--- src/rtl/sram_rw_port_ctrl.sv ---
// sram_rw_port_ctrl: ready/valid request front-end for one single-port
// RW0-style SRAM macro (read data valid one cycle after the read cycle).
//
// Converts a decoupled request stream into RW0 port cycles and captures the
// one-cycle-late read data into a credit-protected response FIFO, so the
// FIFO can never overflow no matter how long the consumer stalls.
//
// Optional feature macro: SRAM_CTRL_INIT_CLEAR_EN
//   defined   -> after reset the whole array is written with zeros
//                (one word per cycle) before any request is accepted.
//   undefined -> no clear; the block is ready one edge after reset release.
//
// Ports
//   clock, reset_n            clock, asynchronous active-low reset
//   req_valid/req_ready       request handshake
//   req_write                 1 = write, 0 = read
//   req_addr/wmask/wdata      request payload
//   rsp_valid/rsp_ready       read response handshake
//   rsp_rdata                 read data, in request order
//   mem_en/wmode/addr/wmask/wdata  drive to the RW0 port
//   mem_rdata                 RW0 read data (valid one cycle after the read)
//   init_done                 array ready for traffic
module sram_rw_port_ctrl #(
  parameter int unsigned ADDR_W    = 9,
  parameter int unsigned DATA_W    = 64,
  parameter int unsigned MASK_W    = 8,
  parameter int unsigned RSP_DEPTH = 2
) (
  input  logic              clock,
  input  logic              reset_n,
  input  logic              req_valid,
  output logic              req_ready,
  input  logic              req_write,
  input  logic [ADDR_W-1:0] req_addr,
  input  logic [MASK_W-1:0] req_wmask,
  input  logic [DATA_W-1:0] req_wdata,
  output logic              rsp_valid,
  input  logic              rsp_ready,
  output logic [DATA_W-1:0] rsp_rdata,
  output logic              mem_en,
  output logic              mem_wmode,
  output logic [ADDR_W-1:0] mem_addr,
  output logic [MASK_W-1:0] mem_wmask,
  output logic [DATA_W-1:0] mem_wdata,
  input  logic [DATA_W-1:0] mem_rdata,
  output logic              init_done
);

  localparam int unsigned PTR_W    = (RSP_DEPTH > 1) ? $clog2(RSP_DEPTH) : 1;
  localparam int unsigned CNT_W    = $clog2(RSP_DEPTH + 1);
  localparam int unsigned CR_W     = CNT_W + 1;
  localparam int unsigned LAST_PTR = RSP_DEPTH - 1;

  // Registered state
  logic                r_init_done;
  logic                r_inflight;
  logic [CNT_W-1:0]    r_occ;
  logic [PTR_W-1:0]    r_wptr;
  logic [PTR_W-1:0]    r_rptr;
  logic [DATA_W-1:0]   r_fifo [RSP_DEPTH];

  // Combinational nets
  logic                w_init_sel;      // FSM is in the clear phase
  logic                w_init_we;       // clear-phase write this cycle
  logic [ADDR_W-1:0]   w_init_addr;
  logic                w_init_done_nxt;
  logic                w_issue;
  logic                w_rd_issue;
  logic                w_push;
  logic                w_pop;
  logic                w_rsp_valid;
  logic [CR_W-1:0]     w_credits;

`ifdef SRAM_CTRL_INIT_CLEAR_EN
  typedef enum logic {
    ST_INIT = 1'b0,
    ST_RUN  = 1'b1
  } state_t;

  state_t              r_state;
  state_t              w_state_nxt;
  logic [ADDR_W-1:0]   r_init_cnt;

  // State register and clear-address counter
  always_ff @(posedge clock or negedge reset_n) begin
    if (!reset_n) begin
      r_state    <= ST_INIT;
      r_init_cnt <= '0;
    end else begin
      r_state <= w_state_nxt;
      if (r_state == ST_INIT) begin
        r_init_cnt <= r_init_cnt + ADDR_W'(1);
      end
    end
  end

  // Next state; the clear write is gated by reset_n so mem_en is 0 in reset
  always_comb begin
    w_state_nxt = r_state;
    w_init_sel  = 1'b0;
    w_init_we   = 1'b0;
    case (r_state)
      ST_INIT: begin
        w_init_sel = 1'b1;
        w_init_we  = reset_n;
        if (r_init_cnt == '1) begin
          w_state_nxt = ST_RUN;
        end
      end
      ST_RUN: begin
        w_state_nxt = ST_RUN;
      end
      default: begin
        w_state_nxt = ST_RUN;
      end
    endcase
  end

  assign w_init_addr     = r_init_cnt;
  assign w_init_done_nxt = (w_state_nxt == ST_RUN);
`else
  // No clear phase: ready from the first edge after reset release
  assign w_init_sel      = 1'b0;
  assign w_init_we       = 1'b0;
  assign w_init_addr     = '0;
  assign w_init_done_nxt = 1'b1;
`endif

  // init_done register
  always_ff @(posedge clock or negedge reset_n) begin
    if (!reset_n) begin
      r_init_done <= 1'b0;
    end else begin
      r_init_done <= w_init_done_nxt;
    end
  end

  // Credits count the pop happening this cycle, so a full FIFO being drained
  // still accepts one request per cycle (rsp_ready -> req_ready is comb).
  assign w_rsp_valid = (r_occ != '0);
  assign w_pop       = w_rsp_valid && rsp_ready;
  assign w_push      = r_inflight;
  assign w_credits   = CR_W'(RSP_DEPTH) - CR_W'(r_occ) - CR_W'(r_inflight)
                     + CR_W'(w_pop);

  assign req_ready   = r_init_done && (w_credits != '0);
  assign w_issue     = req_valid && req_ready;
  assign w_rd_issue  = w_issue && !req_write;

  // RW0 port drive: clear pattern during INIT, request pass-through otherwise
  always_comb begin
    mem_en    = w_init_we | w_issue;
    mem_wmode = req_write;
    mem_addr  = req_addr;
    mem_wmask = req_wmask;
    mem_wdata = req_wdata;
    if (w_init_sel) begin
      mem_wmode = 1'b1;
      mem_addr  = w_init_addr;
      mem_wmask = '1;
      mem_wdata = '0;
    end
  end

  // Read-inflight flag and FIFO occupancy / pointers
  always_ff @(posedge clock or negedge reset_n) begin
    if (!reset_n) begin
      r_inflight <= 1'b0;
      r_occ      <= '0;
      r_wptr     <= '0;
      r_rptr     <= '0;
    end else begin
      r_inflight <= w_rd_issue;
      if (w_push && !w_pop) begin
        r_occ <= r_occ + CNT_W'(1);
      end else if (!w_push && w_pop) begin
        r_occ <= r_occ - CNT_W'(1);
      end
      if (w_push) begin
        r_wptr <= (r_wptr == PTR_W'(LAST_PTR)) ? '0 : r_wptr + PTR_W'(1);
      end
      if (w_pop) begin
        r_rptr <= (r_rptr == PTR_W'(LAST_PTR)) ? '0 : r_rptr + PTR_W'(1);
      end
    end
  end

  // FIFO storage; contents need no reset since occupancy qualifies them
  always_ff @(posedge clock) begin
    if (w_push) begin
      r_fifo[r_wptr] <= mem_rdata;
    end
  end

  assign rsp_valid = w_rsp_valid;
  assign rsp_rdata = r_fifo[r_rptr];
  assign init_done = r_init_done;

endmodule

--- config.mk ---
export PLATFORM = asap7
export DESIGN_NAME = sram_rw_port_ctrl
export DESIGN_NICKNAME = d
export VERILOG_FILES = /design/src/rtl/sram_rw_port_ctrl.sv
export SDC_FILE = /design/constraint.sdc
export NUM_CORES = 1
export LEC_CHECK = 0
export BUFFER_PORTS_ARGS = -buffer_cell BUFx2_ASAP7_75t_R
export CORE_ASPECT_RATIO = 1.25
export CORE_MARGIN = 1
export CORE_UTILIZATION = 45
export CORNER = BC
export DETAILED_ROUTE_END_ITERATION = 8
export PLACE_DENSITY = 0.75
export SYNTH_ARGS = -nofsm -noshare
export SYNTH_HDL_FRONTEND = slang
export SYNTH_SLANG_ARGS = --single-unit
--- constraint.sdc ---
# times in ps, capacitances in fF
create_clock -name clock -period 280 [get_ports clock]
set_clock_uncertainty 5 [all_clocks]
set_input_delay 14 -clock clock [delete_from_list [all_inputs] [get_ports clock]]
set_output_delay 14 -clock clock [all_outputs]
set_load 3 [all_outputs]
==> impl_metrics.tcl, run 1 <==
set metrics [dict create \
    worstPathMaxFanout 33 \
    boundaryPins 300 \
    syn2layout_area_growth_pct 30.3 \
    power.leakage_nw 73.5 \
    die_width_um 15.1 \
    critPathLaunchType "flip-flop" \
    worstHoldPathCells 6 \
    status "finished clean" \
    clockRootBuffer "BUFx4" \
    r2r-start "r_wptr" \
    reg2regPathDepth 6 \
    critPathRequiredTime_ps 261 \
    synth_cell_type_count 28 \
    layout.cells.non_filler 1259 \
    setup_tns_ps 0 \
    cts_tree "built" \
    r2r-end "r_fifo[1][36]" \
    gp_congestion 0.533 \
    fillers 968 \
    critPathKind "flip-flop to primary output" \
    final_common_cell "BUFx2" \
    fin_nets 1276 \
    async_reset_ff_share_pct 4.48 \
    startpoint "r_rptr" \
    min_from "mem_rdata[12]" \
    ir_drop_v 0.00936 \
    initial_utilization_pct 45.6 \
    rows 60 \
    die-area_um2 277 \
    drt-initial-drc-count 157 \
    htreeDepth 4 \
    mostFrequentLayoutCells "415 x BUFx2, 131 x INVx1, 128 x DFFHQNx1, 88 x AO21x2" \
    chipHeight_um 18.3 \
    place_hpwl_um 1130 \
    overflow 0 \
    fin_ws_ps 24.5 \
    setup_viol 0 \
    cts_setup_buffers 0 \
    dp.cells 953 \
    timing.fmax_mhz 3910 \
    power_density_mw_per_mm2 37700 \
    rsz0062_at_grt "false" \
    slew_viol_final 0 \
    wirelength_um 1940 \
    grt_max_degree 52 \
    cts_made_buffers 17 \
    core_um2 211 \
    syn_inst 807 \
    viasPerCell 5.84 \
    syn_avg_cell_area_um2 0.119 \
    cp_cell_sequence "BUFx6f, NAND2x1, OA21x2, BUFx2" \
    drc 0 \
    insertedDiodeCount 0 \
    min_to "r_fifo[0][12]" \
    layout-drive-gt1-share_pct 54.8 \
    drtPass1Iterations 4 \
    grt_pass1_vias 6940 \
    postLayoutCellArea_um2 125 \
    rrSetupSlack_ps 68 \
    mappedNetlistArea_um2 96.2 \
    synth-seq-cells 134 \
    ys_warn_count 1 \
    fin_crit_sh_pct 91.3 \
    tightest_slew_ps 125 \
    slowest_delay_ps 75 \
    slew_headroom_pct 60.8 \
    wl_per_cell_um 1.54 \
    io_buffers 137 \
    clkTransAtPathRegs_ps 11 \
    drt.antenna.violating_nets 0 \
    grt_pass1_wl_um 3000 \
    slowest_stage "DFFASRHQNx1" \
    cts_sinks 134 \
    hold_viol_final 0 \
    hp-class "primary input to flip-flop" \
    period_minus_slack_ps 256 \
    synth-main-ff-cell "DFFHQNx1" \
    worstSkewPairLatency_ps 62 \
    synth-seq-area-share_pct 41.2 \
    place_ws_ps 82.8 \
    clockBufferDepth 2 \
    track_usage_pct 8.15 \
    critPathArrivalTime_ps 237 \
    placed_area_um2 99.6 \
    vias 7351 \
    cap_violations 0 \
    critPathCaptureType "primary output" \
]
## kinds of logic (layout without fill, tap and decap cells)
| logic type | count (synthesis) | count (layout) | synth area share, % |
|---|---|---|---|
| buf+inv | 266 | 592 | 18.6 |
| xor+xnor | 4 | 4 | 0.682 |
| other cells | 1 | 7 | 0.0455 |
| simple gates | 203 | 203 | 18.8 |
| flops | 134 | 134 | 41.2 |
| compound gates | 199 | 199 | 20.6 |
## flip-flops by register name, indices dropped and copies added (netlist names)
signal and flops:
init_done 1, r_wptr 1, r_fifo 128, r_occ 2
r_inflight 1, r_rptr 1
## power by group
part           switching (mW)  total [mW]  internal [mW]
clock network           0.294       0.840          0.546
logic                    1.03        2.27           1.24
registers               0.263        1.62           1.35
## timing repair
item,in CTS,in global routing
hold buffers,199,75
resized for setup,0,0
hold endpoints to repair,138,128
## Yosys cell counts, types with 2 or more instances
library cell    n  area, um^2
DFFHQNx1      128        37.3
BUFx2         110        8.02
XNOR2x2         2       0.321
AND3x1         64        5.60
BUFx3           5       0.437
BUFx4f          7       0.816
BUFx6f          3       0.437
AO21x1         42        3.67
BUFx12f         9        2.36
AO21x2         88        8.98
NAND2x1        66        5.77
INVx1         131        5.73
AND2x2          2       0.175
OR4x1           2       0.204
NOR2x1         65        5.69
OA21x2         66        6.74
DFFASRHQNx1     6        2.27
## metal layers
metal  routed length [um]  global-route usage, %  share of wire [%]
M2                    710                   16.9                 37
M3                    974                   16.7                 50
M4                    140                   2.54                7.2
M5                    108                   3.61                5.6
M6                      2                  0.225               0.10
M7                      0                      0                  0
## final cells by class
type	instances	area (um^2)	share of cell area, %
Clock buffer	29	5.50	4.39
Clock inverter	3	0.248	0.198
Inverter	132	5.82	4.64
Multi-Input combinational cell	406	38.6	30.8
Sequential cell	134	39.6	31.6
Tap cell	120	3.50	2.79
Tie cell	7	0.306	0.244
Timing Repair Buffer	428	31.7	25.3
## stage by stage
stage | hold slack, ps | power (mW) | utilization [%]
floorplan | -7.90 | 3.27 | -
global placement | 13.8 | 3.64 | 47.3
detailed placement | 13.8 | 3.65 | 47.3
CTS | -35.4 | 4.70 | 56.9
global route | 3.88 | 4.88 | 59.5
finish | 6.15 | 4.73 | 59.5
## critical path, delay by kind of cell, from the launching register on
| kind | cells | cell delay [ps] |
|---|---|---|
| compound gates | 1 | 18 |
| buf+inv | 2 | 54 |
| simple gates | 1 | 17 |
| flops | 1 | 75 |
## worst max path at each step
stage,end,slack [ps]
after floorplan,r_fifo[0][32],127
after global placement,r_fifo[0][13],84
after detailed placement,r_fifo[0][9],83
after CTS,rsp_rdata[55],25
after global routing,rsp_rdata[2],15
final,rsp_rdata[56],24
Note: power is estimated with default switching activity, not from simulation.
==> run 2: changes to the inputs <==
==> constraint.sdc (replaced) <==
# times in ps, capacitances in fF
create_clock -name clock -period 280 [get_ports clock]
set_clock_uncertainty 5 [all_clocks]
set_input_delay 0 -clock clock [delete_from_list [all_inputs] [get_ports clock]]
set_output_delay 0 -clock clock [all_outputs]
set_load 3 [all_outputs]
==> run 2 against run 1 <==
Register-to-register slack lost 3 ps; maximum frequency grew 1.0%; via count grew 12%; sequential share of layout area shrank 2.8 points; sequential cell count is the same; count of clock-buffer cells in the layout shrank 4; hold slack lost 0.75 ps; critical path depth is the same; setup slack gained 2.5 ps; final cell count grew 12%; critical path type unchanged; largest cell class is now buffers; largest power group unchanged.
==> impl_metrics.tcl, run 2 (synthesis gave the netlist of run 1 again) <==
set metrics [dict create \
    status "finished clean" \
    placed_area_um2 99.5 \
    postLayoutCellArea_um2 137 \
    wl_per_cell_um 1.71 \
    fin_crit_sh_pct 90.4 \
    grt_max_degree 66 \
    slowest_stage "DFFASRHQNx1" \
    largest_reg_flops 128 \
    clkTransAtPathRegs_ps 12 \
    syn2layout_area_growth_pct 42.9 \
    place_ws_ps 83.5 \
    layout-drive-gt1-share_pct 59.9 \
    worstSkewPairLatency_ps 61 \
    hp-class "primary input to flip-flop" \
    overflow 0 \
    vias 8266 \
    slew_headroom_pct 57.3 \
    critPathLaunchType "flip-flop" \
    die_width_um 15.1 \
    clockRootBuffer "BUFx4" \
    insertedDiodeCount 0 \
    regArea_um2 39.6 \
    ctsResizeCount 0 \
    critPathArrivalTime_ps 248 \
    critPathKind "flip-flop to primary output" \
    tightest_slew_ps 137 \
    boundaryPins 300 \
    power_density_mw_per_mm2 36300 \
    core_um2 211 \
    crit_family "flip-flops" \
    io_buffers 137 \
    grt_pass1_vias 6801 \
    cp_cell_sequence "BUFx3, NAND2x1, OA21x2, BUFx2" \
    critPathRequiredTime_ps 275 \
    rows 60 \
    drt-initial-drc-count 105 \
    timing.fmax_mhz 3950 \
    p_switching_mw 1.68 \
    drc 0 \
    grt_pass1_wl_um 2980 \
    switching_share_pct 33.6 \
    regMostFlops "r_fifo" \
    initial_utilization_pct 45.6 \
    die-area_um2 277 \
    slowest_delay_ps 72 \
    hold_viol_final 0 \
    cts_made_buffers 17 \
    track_usage_pct 8.11 \
    chipHeight_um 18.3 \
    worstPathMaxFanout 31 \
    multi_input_area_um2 38.6 \
    seqPwrFrac_pct 32.5 \
    internal-power_mw 3.31 \
    mostFrequentLayoutCells "560 x BUFx2, 131 x INVx1, 128 x DFFHQNx1, 88 x AO21x2" \
    fin_ws_ps 27.0 \
    place_hpwl_um 1130 \
    period_minus_slack_ps 253 \
    ir_drop_v 0.0104 \
    fillers 900 \
    cap_violations 0 \
    rsz0062_at_grt "false" \
    final_util_pct 65.2 \
    gp_congestion 0.530 \
    total_power_mw 4.99 \
    htreeDepth 4 \
    wirelength_um 2400 \
    drtPass1Iterations 5 \
    final_common_cell "BUFx2" \
    slew_viol_final 0 \
    critPathCaptureType "primary output" \
    reg_top3 "r_fifo: 128 flops, r_occ: 2 flops" \
    viasPerCell 5.89 \
    setup_tns_ps 0 \
    cts_tree "built" \
    setup_viol 0 \
    cts_sinks 134 \
    drt.antenna.violating_nets 0 \
    clkPwrFrac_pct 20.3 \
    clockBufferDepth 2 \
    crit_buf_inv 2 \
    power.leakage_nw 81.6 \
    p_comb_share_pct 47.2 \
    fin_nets 1421 \
]
run 2: worst register-to-register path, delay by kind of cell, from the launching register on:
family / cells / stage delay, ps
buf+inv: 4 / 64
flops: 1 / 58
simple gates: 1 / 30
compound gates: 1 / 26
xor+xnor: 1 / 19
run 2: final cells by class:
cell class / instances / area share [%]
tap: 120 / 2.55
clock buffer: 25 / 4.70
clock inverter: 7 / 0.477
multi-input combinational: 406 / 28.1
timing repair buffer: 573 / 30.9
tie: 7 / 0.223
inverter: 132 / 4.23
sequential: 134 / 28.8
run 2: worst paths after layout:
path | to | depth (start not counted) | slack, ps | startpoint
min in group asynchronous | init_done | 8 | 9 | reset_n
setup / recovery | rsp_rdata[40] | 4 | 27 | r_rptr
hold reg to reg | r_fifo[0][19] | 2 | 42 | r_fifo[0][19]
hold / removal | r_fifo[0][60] | 7 | 5 | mem_rdata[60]
max in group asynchronous | r_rptr | 8 | 242 | reset_n
setup reg to reg | r_inflight | 7 | 65 | r_inflight
run 2: power groups by stage:
| stage | sequential (mW) | clock [mW] | combinational (mW) |
|---|---|---|---|
| floorplan | 1.61 | 0 | 1.66 |
| finish | 1.62 | 1.02 | 2.36 |
| detailed placement | 1.64 | 0 | 2.00 |
| global placement | 1.64 | 0 | 1.99 |
| global route | 1.64 | 1.04 | 2.45 |
| CTS | 1.62 | 1.02 | 2.22 |
run 2: what timing repair did:
item / CTS / global route
setup buffers: 0 / 0
hold buffers: 199 / 224
endpoints found under the hold margin: 219 / 209
run 2: per-stage QoR:
step           hold slack (ps)  instances
2_1_floorplan            -21.9        813
3_3_place_gp             -4.94        949
3_5_place_dp             -4.94        949
4_1_cts                  -50.5       1180
5_1_grt                   3.97       1404
6_report                  5.40       1404
run 2: routing by layer:
metal  track usage (%)  up-vias  wire length, um
M7                   0        -                0
M1                   -     3357                -
M4                2.73      185              239
M2                16.4     4166              757
M3                16.7      558             1240
M5                3.65        0              163
M6               0.225        0                0
==> run 3: changes to the inputs <==
CORE_MARGIN = 2   (was 1)
==> run 3 against run 2 <==
Global-route usage decreased by 1.2 points; via count increased by 1.9%; utilization increased by 0.79 points; highest routed layer unchanged; critical path type unchanged; largest power group unchanged; clock power decreased by 9%; combinational power about the same.
==> impl_metrics.tcl, run 3 (synthesis gave the netlist of run 1 again) <==
set metrics [dict create \
    status "finished clean" \
    htreeDepth 4 \
    busiest_layer "M2" \
    grt_max_degree 69 \
    cts_sinks 134 \
    r2r-end "r_inflight" \
    critPathKind "flip-flop to primary output" \
    ir_drop_v 0.00971 \
    p_comb_share_pct 48.4 \
    syn2layout_area_growth_pct 42.3 \
    mostFrequentLayoutCells "560 x BUFx2, 131 x INVx1, 128 x DFFHQNx1, 88 x AO21x2" \
    drc 0 \
    rrSetupSlack_ps 66 \
    internal-power_mw 3.25 \
    worstHoldPathCells 7 \
    timing.fmax_mhz 3830 \
    drt-initial-drc-count 154 \
    fin_crit_sh_pct 93.1 \
    wirelength_um 2660 \
    vias 8419 \
    power_density_mw_per_mm2 35900 \
    track_usage_pct 6.90 \
    reg_top3 "r_fifo: 128 flops, r_occ: 2 flops" \
    placed_area_um2 99.6 \
    critPathCaptureType "primary output" \
    min_from "mem_rdata[49]" \
    drt.antenna.violating_nets 0 \
    min_to "r_fifo[0][49]" \
    r2r-start "r_inflight" \
    p_switching_mw 1.66 \
    power.leakage_nw 81.1 \
    hp-class "primary input to flip-flop" \
    grt_pass1_wl_um 3120 \
    initial_utilization_pct 46.4 \
    chipHeight_um 20.3 \
    core_um2 207 \
    wl_per_cell_um 1.90 \
    die_width_um 17.1 \
    clockRootBuffer "BUFx4" \
    switching_share_pct 33.8 \
    grt_use_m2_pct 13.7 \
    postLayoutCellArea_um2 137 \
    rows 59 \
    slew_headroom_pct 47.1 \
    layout-drive-gt1-share_pct 60.0 \
    regMostFlops "r_fifo" \
    setup_viol 0 \
    io_buffers 137 \
    final_common_cell "BUFx2" \
    tightest_slew_ps 169 \
    setup_tns_ps 0 \
    hold_viol_final 0 \
    m4_usage_pct 2.58 \
    critPathArrivalTime_ps 256 \
    place_hpwl_um 1260 \
    cts_tree "built" \
    drtPass1Iterations 4 \
    cap_violations 0 \
    gp_congestion 0.547 \
    boundaryPins 300 \
    insertedDiodeCount 0 \
    worstPathMaxFanout 61 \
    grt_pass1_vias 6801 \
    fin_nets 1423 \
    seqPwrFrac_pct 32.8 \
    cts_made_buffers 17 \
    critPathRequiredTime_ps 275 \
    globalRoutem3Util_pct 13.6 \
    reg2regPathDepth 7 \
    clockBufferDepth 2 \
    critPathLaunchType "flip-flop" \
    viasPerCell 6.00 \
    largest_reg_flops 128 \
    rsz0062_at_grt "false" \
    clkPwrFrac_pct 18.8 \
    overflow 0 \
    period_minus_slack_ps 261 \
    die-area_um2 347 \
    slew_viol_final 0 \
    clkTransAtPathRegs_ps 12 \
    worstSkewPairLatency_ps 62 \
]
==> run 3: worst max path at each step <==
stage | endpoint | slack, ps | startpoint | cells after the start
3_3_place_gp | r_fifo[0][4] | 87 | r_inflight | 4
4_1_cts | mem_en | 42 | r_inflight | 5
2_1_floorplan | r_fifo[0][32] | 127 | r_wptr | 4
6_report | rsp_rdata[6] | 19 | r_rptr | 4
3_5_place_dp | r_fifo[0][1] | 86 | r_inflight | 4
5_1_grt | rsp_rdata[6] | 23 | r_rptr | 4
==> run 3: final cells by class <==
cell class	count	area, um^2
Clock buffer	27	5.96
Clock inverter	5	0.437
Tap cell	118	3.44
Tie cell	7	0.306
Inverter	132	5.82
Multi-Input combinational cell	406	38.6
Sequential cell	134	39.6
Timing Repair Buffer	575	42.6
Fill cell	903	70.5
==> run 3: layer usage <==
layer / share of wire [%] / wire length [um] / up-vias
M2: 32 / 853 / 4234
M4: 12 / 332 / 190
M3: 48 / 1270 / 634
M7: 0 / 0 / -
M1: - / - / 3361
M5: 8.0 / 212 / 0
M6: 0 / 0 / 0
==> run 3: power groups by stage <==
stage               combinational, mW  clock, mW  sequential, mW
CTS                              2.25      0.932            1.61
detailed placement               2.03          0            1.63
finish                           2.38      0.925            1.61
global route                     2.47      0.954            1.63
floorplan                        1.66          0            1.61
global placement                 2.02          0            1.63
==> run 3: metrics by stage <==
| stage | utilization, % | std cells | total power, mW | setup slack, ps | hold WS [ps] |
|---|---|---|---|---|---|
| 6_report | 66.0 | 1404 | 4.91 | 19.2 | 3.45 |
| 2_1_floorplan | - | 813 | 3.27 | 127 | -21.9 |
| 3_3_place_gp | 48.0 | 949 | 3.64 | 87.2 | -4.94 |
| 5_1_grt | 66.0 | 1404 | 5.06 | 23.4 | 2.53 |
| 4_1_cts | 58.1 | 1180 | 4.79 | 42.1 | -51.2 |
| 3_5_place_dp | 48.0 | 949 | 3.66 | 86.1 | -4.94 |
==> run 3: repair_timing <==
action	CTS	global route
setup buffers	0	0
hold buffers	199	224
resized for setup	0	0
hold endpoints to repair	219	209
==> run 3: worst max-delay path, cell delays in order (launching register included) <==
cell	delay, ps
DFFASRHQNx1	48
BUFx6f	24
NAND2x1	33
OA21x2	19
BUFx2	17
